$ cat src/rtl/sample_entry.sv
// Sample entry front end: keys 16-bit samples from switch bytes,
// buffers N_SAMPLES of them and hands the full buffer to the FFT core.
module sample_entry #(
    parameter int N_SAMPLES = 16,
    parameter int ADDR_W    = 4
) (
    input  logic              Clk,
    input  logic              Reset,
    input  logic [7:0]        Sw,
    input  logic              Enter,
    input  logic              Back,
    input  logic              Clear,
    input  logic              Take,
    input  logic              Release,
    input  logic [ADDR_W-1:0] RdAddr,
    output logic [15:0]       RdData,
    output logic              Ready,
    output logic [ADDR_W:0]   Count,
    output logic [15:0]       Disp,
    output logic              ActivateSSD
);

    typedef enum logic [1:0] {
        LO     = 2'd0,
        HI     = 2'd1,
        FULL   = 2'd2,
        LOCKED = 2'd3
    } state_t;

    localparam logic [ADDR_W:0]   CNT_ONE  = (ADDR_W+1)'(1);
    localparam logic [ADDR_W:0]   CNT_LAST = (ADDR_W+1)'(N_SAMPLES - 1);
    localparam logic [ADDR_W-1:0] PTR_ONE  = ADDR_W'(1);

    state_t            state;
    logic [ADDR_W-1:0] wr_ptr;
    logic [7:0]        lo_byte;
    logic [15:0]       last;
    logic [15:0]       mem [N_SAMPLES];
    logic              wr_en;
    logic [15:0]       wr_data;

    // A sample is committed by the high-byte press unless Clear pre-empts it.
    always_comb begin
        wr_en   = (state == HI) && Enter && !Clear && !Reset;
        wr_data = {Sw, lo_byte};
    end

    // Sample storage; contents survive reset.
    always_ff @(posedge Clk) begin
        if (wr_en)
            mem[wr_ptr] <= wr_data;
    end

    // Registered read port, old data on a same-cycle write.
    always_ff @(posedge Clk) begin
        if (Reset)
            RdData <= 16'h0000;
        else
            RdData <= mem[RdAddr];
    end

    // Entry FSM with registered Ready, Count, display word and enable.
    always_ff @(posedge Clk) begin
        if (Reset) begin
            state       <= LO;
            wr_ptr      <= '0;
            Count       <= '0;
            lo_byte     <= 8'h00;
            last        <= 16'h0000;
            Ready       <= 1'b0;
            Disp        <= 16'h0000;
            ActivateSSD <= 1'b0;
        end else begin
            case (state)
                LO:      Disp <= {8'h00, Sw};
                HI:      Disp <= {Sw, lo_byte};
                default: Disp <= last;
            endcase

            case (state)
                LO: begin
                    if (Clear) begin
                        Count       <= '0;
                        wr_ptr      <= '0;
                        ActivateSSD <= 1'b0;
                    end else if (Enter) begin
                        lo_byte     <= Sw;
                        state       <= HI;
                        ActivateSSD <= 1'b1;
                    end else if (Back && Count != '0) begin
                        Count  <= Count - CNT_ONE;
                        wr_ptr <= wr_ptr - PTR_ONE;
                    end
                end
                HI: begin
                    if (Clear) begin
                        Count       <= '0;
                        wr_ptr      <= '0;
                        state       <= LO;
                        ActivateSSD <= 1'b0;
                    end else if (Enter) begin
                        Count  <= Count + CNT_ONE;
                        wr_ptr <= wr_ptr + PTR_ONE;
                        last   <= wr_data;
                        if (Count == CNT_LAST) begin
                            state <= FULL;
                            Ready <= 1'b1;
                        end else begin
                            state <= LO;
                        end
                    end else if (Back) begin
                        lo_byte <= 8'h00;
                        state   <= LO;
                    end
                end
                FULL: begin
                    if (Clear) begin
                        Count       <= '0;
                        wr_ptr      <= '0;
                        state       <= LO;
                        Ready       <= 1'b0;
                        ActivateSSD <= 1'b0;
                    end else if (Take) begin
                        state <= LOCKED;
                        Ready <= 1'b0;
                    end else if (Enter) begin
                        state <= FULL;
                    end else if (Back) begin
                        Count  <= Count - CNT_ONE;
                        wr_ptr <= wr_ptr - PTR_ONE;
                        state  <= LO;
                        Ready  <= 1'b0;
                    end
                end
                LOCKED: begin
                    if (Release) begin
                        Count       <= '0;
                        wr_ptr      <= '0;
                        state       <= LO;
                        ActivateSSD <= 1'b0;
                    end
                end
                default: state <= LO;
            endcase
        end
    end

endmodule
$ cat config.mk
export PLATFORM = asap7
export DESIGN_NAME = sample_entry
export DESIGN_NICKNAME = d
export VERILOG_FILES = /design/src/rtl/sample_entry.sv
export SDC_FILE = /design/constraint.sdc
export NUM_CORES = 1
export LEC_CHECK = 0
export BUFFER_PORTS_ARGS = -buffer_cell BUFx2_ASAP7_75t_R
export CAP_MARGIN = 20
export CORE_ASPECT_RATIO = 1.4
export CORE_MARGIN = 1.2
export CORE_UTILIZATION = 38
export CORNER = WC
export DETAILED_ROUTE_END_ITERATION = 8
export GPL_TIMING_DRIVEN = 0
export HOLD_SLACK_MARGIN = 6.0
export SLEW_MARGIN = 25
export SYNTH_ARGS = -nofsm -noshare
export SYNTH_HDL_FRONTEND = slang
export SYNTH_SLANG_ARGS = --single-unit
$ cat constraint.sdc
# times in ps, capacitances in fF
create_clock -name Clk -period 650 [get_ports Clk]
set_input_delay 65 -clock Clk [delete_from_list [all_inputs] [get_ports Clk]]
set_output_delay 65 -clock Clk [all_outputs]
set_load 5 [all_outputs]
==> impl_results.md, run 1 <==
* Cell area after synthesis at 226 um^2
* DP Area at 236 um^2
* Sequential element share of the synthesized area at 42.0%
* GRT Residual Overflow at 0
* Worst setup SP type: flip-flop
* Area growth from synthesis to layout at 8.22%
* R2R setup slack at 118 ps
* P_sw at approximately 0.27 mW
* Syn Nets at 1810
* GRT Total Usage at under 10%
* IO Count at 58
* Inserted Diodes at 0
* Max IR drop VDD at ~1700 uV
* Die width at 23.0 um
* CP Max Fanout at 10
* FP Rows at between 100 and 150
* Crit path time final at 532 ps
* Pre-CTS setup slack at approximately 140 ps
* Worst relative slew slack at 60.2%
* H-tree Lvls at 1
* Type of the worst min-delay path: in2reg
* Switching Share at 25.3%
* Syn. warnings at 1
* Setup slack after layout at 118 ps
* Via count at 15882
* Hold EP: state[0]$_SDFFE_PP0P_
* Post-CTS Resized at 0
* Final setup TNS at 0 ps
* Top FF cell, synth: DFFHQNx1
* WP data required at approximately 750 ps
* Worst Clk Skew at 12.0 ps
* Max clock buf depth at 3
* Core area at about 590 um^2
* DIE HEIGHT at 31.2 um
* Vias/cell at roughly 7.6
* Final Max Slew Viols at 0
* CTS tree: built
* GP Congestion at 0.631
* RSZ-0062 raised after global routing: false
* Worst Hold Path Cells at 4
* CTS sink cnt at 325
* Crit Reg-Reg Endpoint: mem[7][11]$_DFFE_PP_
* DP Cell Count at 2058
* Reg-to-Reg Start: state[1]$_SDFFE_PP0P_
* M4 wire length at 403 um
* Yosys reg bits at 325
* Top sig layer: M5
* Largest net degree at the start of global routing at 26
* Port-buffer cells at 55
* Final Hold Vio Count at 0
* Status: completed
* DPL Wire Length at 4430 um
* Starting Density at 38.5%
* Post-synthesis cell type count at 31
* Vias in the first global route at between 10000 and 15000
* Final wirelength at 5870 um
* Clock share of power at 33.4%
* Avg Cell Area, Syn at 0.126 um^2
* Max frequency at 1880 MHz
* Worst r2r path cells at 6
* Post-Syn Instances at 1791
* Ratio of cells with drive above 1 in the final layout at 40.8%
* Sequential share of power at 50.4%
* Detailed-route DRC error count at 0
* Synth async-reset ratio at 0%
* WP data arrival at 633 ps
* Leak at slightly above 3000 nW
* WL per Instance at 2.80 um
* DRT Pass-1 Iters at 5
* Setup Viol. Count Final at 0
* Logic gate share of total power at approximately 16%
* Final #Nets at 1895
* Worst setup EP type: flip-flop
* Internal power at 0.786 mW
* Slew @ Worst Pin at 127 ps
* Die area at 719 um^2
* Post-CTS Setup Repair Bufs at 0
* CTS Root Cell: BUFx8
* Routed Antenna Nets at 0
* Total of max-cap violations at 0
* Clk Latency, worst-skew pair at 128 ps
* Final period util at 81.9%
* WL M2 at around 2300 um
* Num CTS Buffers at 18
* Kind of critical path: reg2reg
* Tot Pwr at 1.06 mW
* First-iteration detailed-routing DRC count at 275
* Min-delay src: Back
* Final instance area at 244 um^2
* Cell Pwr Density at 4320 nW/um^2
* Global-route wire length before repair at 8500 um
* DR WL M3 at 3040 um
* Clock transition at the registers of the reported paths at between 20 and 25 ps
* Cell Count, Final, Fillers Out at around 2100
critical path, stage by stage, from the launching register on:
cell and delay (ps):
DFFHQNx1 109, INVx1 62, OR4x1 98, OR3x1 91, BUFx2 75, NAND2x1 28, OA21x2 34
placed cells by master (no fill, tap or decap), types with 9 or more instances in the layout:
cell type  netlist  routed
AND2x2          52      52
AND3x1          37      37
AND4x1           9       9
AO21x1          47      47
AOI211x1        11      11
AOI21x1         17      17
BUFx16f          0      16
BUFx2          144     210
BUFx3           24      24
DFFHQNx1       325     325
INVx1          176     176
NAND2x1        351     351
NOR2x1          36      36
OA211x2        160     160
OA21x2         256     256
OAI21x1         17      17
OR2x2           22      22
OR3x1           66      66
stage by stage:
step                      hold slack (ps)  util [%]
after floorplan                      79.0         -
after global routing                 7.19      41.6
final                                12.3      41.6
after CTS                            6.56      41.6
after detailed placement             81.5      40.2
after global placement               81.0      40.2
worst max-delay path by stage:
stage          depth (start not counted)                  start                    end  slack [ps]
3_5_place_dp                           6  state[1]$_SDFFE_PP0P_   mem[7][11]$_DFFE_PP_         141
3_3_place_gp                           6  state[1]$_SDFFE_PP0P_   mem[7][11]$_DFFE_PP_         141
4_1_cts                                6  state[1]$_SDFFE_PP0P_   mem[7][14]$_DFFE_PP_         136
5_1_grt                                6  state[1]$_SDFFE_PP0P_   mem[7][11]$_DFFE_PP_         116
6_report                               6  state[1]$_SDFFE_PP0P_   mem[7][11]$_DFFE_PP_         118
2_1_floorplan                          6  state[1]$_SDFFE_PP0P_  mem[15][11]$_DFFE_PP_         203
flip-flops by register name, indices dropped and copies added (netlist names):
signal,flops
ActivateSSD,1
Count,5
Disp,16
RdData,16
Ready,1
last,16
lo_byte,8
mem,256
state,2
wr_ptr,4
layout make-up:
type / instances / area, um^2
fillers: 2945 / 343
inverters: 176 / 7.70
well taps: 212 / 6.18
repair buffers: 65 / 4.74
plain buffers: 177 / 13.9
clock buffers: 26 / 7.39
multi-input cells: 1113 / 110
clock inverters: 3 / 0.248
flip-flops and latches: 325 / 94.8
cell families (layout without fill, tap and decap cells):
logic type / count (synthesis) / after routing / synth area share, %
AO/OA/AOI/OAI: 525 / 525 / 25.5
buffers and inverters: 353 / 447 / 9.54
flip-flops: 325 / 325 / 42.0
AND/OR/NAND/NOR: 588 / 588 / 23.0
cells in the mapped netlist (2+ instances only):
cell      number  area share (%)
BUFx4f         2            0.10
NOR2x1        36             1.4
OA211x2      160             8.3
AO32x1         2            0.10
BUFx2        144             4.6
OA21x2       256              12
OR3x1         66             2.6
BUFx3         24            0.93
DFFHQNx1     325              42
OR4x1          7            0.32
AOI21x1       17            0.88
OAI22x1        2            0.13
AND4x1         9            0.41
OR3x2          4            0.18
BUFx6f         7            0.45
OR2x2         22            0.85
INVx1        176             3.4
AO221x1        4            0.26
AND2x2        52             2.0
AOI211x1      11            0.85
AOI221x1       2            0.18
OR5x1          3            0.15
NAND2x1      351              14
AO21x1        47             1.8
OAI21x1       17            0.88
AND3x1        37             1.4
OA221x2        3            0.31
AOI22x1        2            0.13
power by group through the flow:
stage               combinational [mW]  clock [mW]  sequential (mW)
floorplan                        0.138           0            0.546
global placement                 0.167           0            0.548
detailed placement               0.168           0            0.548
CTS                              0.170       0.355            0.533
global route                     0.178       0.368            0.534
finish                           0.171       0.353            0.532
routing by layer:
layer	vias to the layer above	track usage [%]
M7	-	0
M6	0	0
M5	0	1.87
M4	65	1.65
M3	748	21.2
M2	8997	21.4
M1	6072	-
timing repair:
item,4_1_cts,5_1_grt
hold buffers,10,0
hold endpoints to repair,11,0
endpoints found under the setup margin,0,0
Power figures use the tool's default switching activity.
==> run 2: changes to the inputs <==
==> constraint.sdc (replaced) <==
# times in ps, capacitances in fF
create_clock -name Clk -period 500 [get_ports Clk]
set_input_delay 50 -clock Clk [delete_from_list [all_inputs] [get_ports Clk]]
set_output_delay 50 -clock Clk [all_outputs]
set_load 5 [all_outputs]
==> run 2 against run 1 <==
Via count increased by 0.37%; routed wire length increased by 0.17%; total power increased by 30%; die area unchanged; critical path depth increased by 1; non-clock buffer count increased by 5; clock skew decreased by 0.085 ps; final cell count increased by 0.24%; first-iteration DRC count unchanged; fmax increased by 9.2%; largest cell class unchanged.
==> impl_results.md, run 2 (synthesized netlist as in run 1, its figures left out) <==
* Status: completed
* GP Congestion at 0.631 (unchanged)
* P_sw at 0.348 mW (+30%)
* Global-route wire length before repair at 8510 um (+0.12%)
* Final Max Slew Viols at 0 (unchanged)
* Detailed-route DRC error count at 0 (unchanged)
* Setup slack after layout at 12.6 ps (-105 ps)
* Crit path time final at 487 ps (-44.9 ps)
* Most used cells in the layout excluding fill and tap cells: 351 x NAND2x1, 325 x DFFHQNx1, 256 x OA21x2
* First-iteration detailed-routing DRC count at 275 (unchanged)
* CTS Root Cell: BUFx8
* Most common cell after layout, fill and taps aside: NAND2x1
* Cell Count, Final, Fillers Out at 2102 (+0.24%)
* CP Max Fanout at 10 (unchanged)
* GRT Total Usage at 9.60% (+0.011 points)
* Multi-input logic area at 110 um^2 (about the same)
* Final Hold Vio Count at 0 (unchanged)
* DPL Wire Length at 4430 um (unchanged)
* Sequential Area at 94.8 um^2 (unchanged)
* Worst relative slew slack at 60.7% (+0.49 points)
* Final setup TNS at 0 ps (unchanged)
* Die area at 719 um^2 (unchanged)
* Biggest register: mem
* Num CTS Buffers at 18 (unchanged)
* Port-buffer cells at 55 (unchanged)
* Ratio of cells with drive above 1 in the final layout at 41.3% (+0.42 points)
* Logic gate share of total power at 16.1% (about the same)
* Switching Share at 25.3% (+0.032 points)
* Max clock buf depth at 3 (unchanged)
* Core area at 587 um^2 (unchanged)
* DP Area at 236 um^2 (unchanged)
* Vias in the first global route at 13934 (+0.029%)
* Worst hold margin at 12.2 ps (-0.135 ps)
* GRT Residual Overflow at 0 (unchanged)
* Worst setup EP type: flip-flop
* Clk Latency, worst-skew pair at 127 ps (about the same)
* Final wirelength at 5880 um (+0.17%)
* Internal power at 1.02 mW (+30%)
* H-tree Lvls at 1 (unchanged)
* DIE HEIGHT at 31.2 um (unchanged)
* Pre-CTS setup slack at -8.79 ps (-150 ps)
* Fill cell count at 2939 (-0.20%)
* Tot Pwr at 1.37 mW (+30%)
* Clock share of power at 33.5% (about the same)
* Final period util at 97.5% (+16 points)
* Type of the worst min-delay path: in2reg
* WL per Instance at 2.80 um (about the same)
* Max frequency at 2050 MHz (+9.2%)
* Worst setup SP type: flip-flop
* DRT Pass-1 Iters at 4 (-1)
* Via count at 15940 (+0.37%)
* Clock transition at the registers of the reported paths at 24 ps (about the same)
* Slew @ Worst Pin at 126 ps (-1.58 ps)
* Routed Antenna Nets at 0 (unchanged)
* Inserted Diodes at 0 (unchanged)
* RSZ-0062 raised after global routing: false
* Total of max-cap violations at 0 (unchanged)
* Vias/cell at 7.58 (+0.13%)
* Die width at 23.0 um (unchanged)
* Starting Density at 38.5% (unchanged)
* Setup Viol. Count Final at 0 (unchanged)
* CTS tree: built
* Leak at 3120 nW (+0.29%)
* Sequential share of power at 50.4% (about the same)
* Final #Nets at 1900 (+0.26%)
* Max reg flops at 256 (unchanged)
* WP data required at 605 ps (-146 ps)
* WP data arrival at 592 ps (-41 ps)
* Final Core Density at 41.7% (+0.074 points)
* Cell Pwr Density at 5610 nW/um^2 (+30%)
* Area growth from synthesis to layout at 8.41%
* IO Count at 58 (unchanged)
* Final instance area at 245 um^2 (+0.18%)
* CTS sink cnt at 325 (unchanged)
* FP Rows at 106 (unchanged)
* Worst Clk Skew at 11.9 ps (-0.0847 ps)
* Kind of critical path: reg2reg
* Largest net degree at the start of global routing at 26 (unchanged)
* DP Cell Count at 2058 (unchanged)
* Max IR drop VDD at 2270 uV (+30%)
-- run 2: worst max-delay path, cell delays in order, from the launching register on --
cell	delay, ps
DFFHQNx1	101
OR2x2	48
OR4x1	90
OR4x1	80
BUFx3	49
BUFx6f	40
NAND2x1	18
OA21x2	34
-- run 2: area by class of cell --
| class | count | area share (%) |
|---|---|---|
| Tap cell | 212 | 2.53 |
| Inverter | 176 | 3.15 |
| Clock buffer | 26 | 3.02 |
| Multi-Input combinational cell | 1113 | 44.8 |
| Timing Repair Buffer | 70 | 2.08 |
| Clock inverter | 3 | 0.101 |
| Sequential cell | 325 | 38.7 |
| Buffer | 177 | 5.66 |
-- run 2: what timing repair did --
| action | in CTS | in global routing |
|---|---|---|
| setup buffers | 0 | 1 |
| endpoints found under the hold margin | 14 | 0 |
| setup endpoints to repair | 73 | 48 |
| hold buffers | 14 | 0 |
| pin swaps | 0 | 0 |
| resized for setup | 1 | 4 |
-- run 2: per-layer routing --
layer	part of all wire [%]	wire [um]	GRT usage (%)
M7	0	0	0
M6	0	0	0
M5	2.3	136	1.87
M4	7.3	427	1.66
M3	52	3050	21.2
M2	39	2270	21.5
-- run 2: final timing paths --
check / depth (start not counted) / slack [ps] / from / end
worst max register to register: 7 / 13 / state[0]$_SDFFE_PP0P_ / mem[14][14]$_DFFE_PP_
worst max-delay path: 7 / 13 / state[0]$_SDFFE_PP0P_ / mem[14][14]$_DFFE_PP_
worst min register to register: 1 / 80 / mem[1][6]$_DFFE_PP_ / mem[1][6]$_DFFE_PP_
worst min-delay path: 4 / 12 / Reset / Count[2]$_SDFFE_PP0P_
-- run 2: power groups by stage --
stage                     combinational [mW]  sequential [mW]  clock (mW)
after floorplan                        0.179            0.709           0
after global placement                 0.217            0.712           0
after detailed placement               0.218            0.712           0
after CTS                              0.221            0.692       0.461
after global routing                   0.231            0.694       0.478
final                                  0.221            0.692       0.459
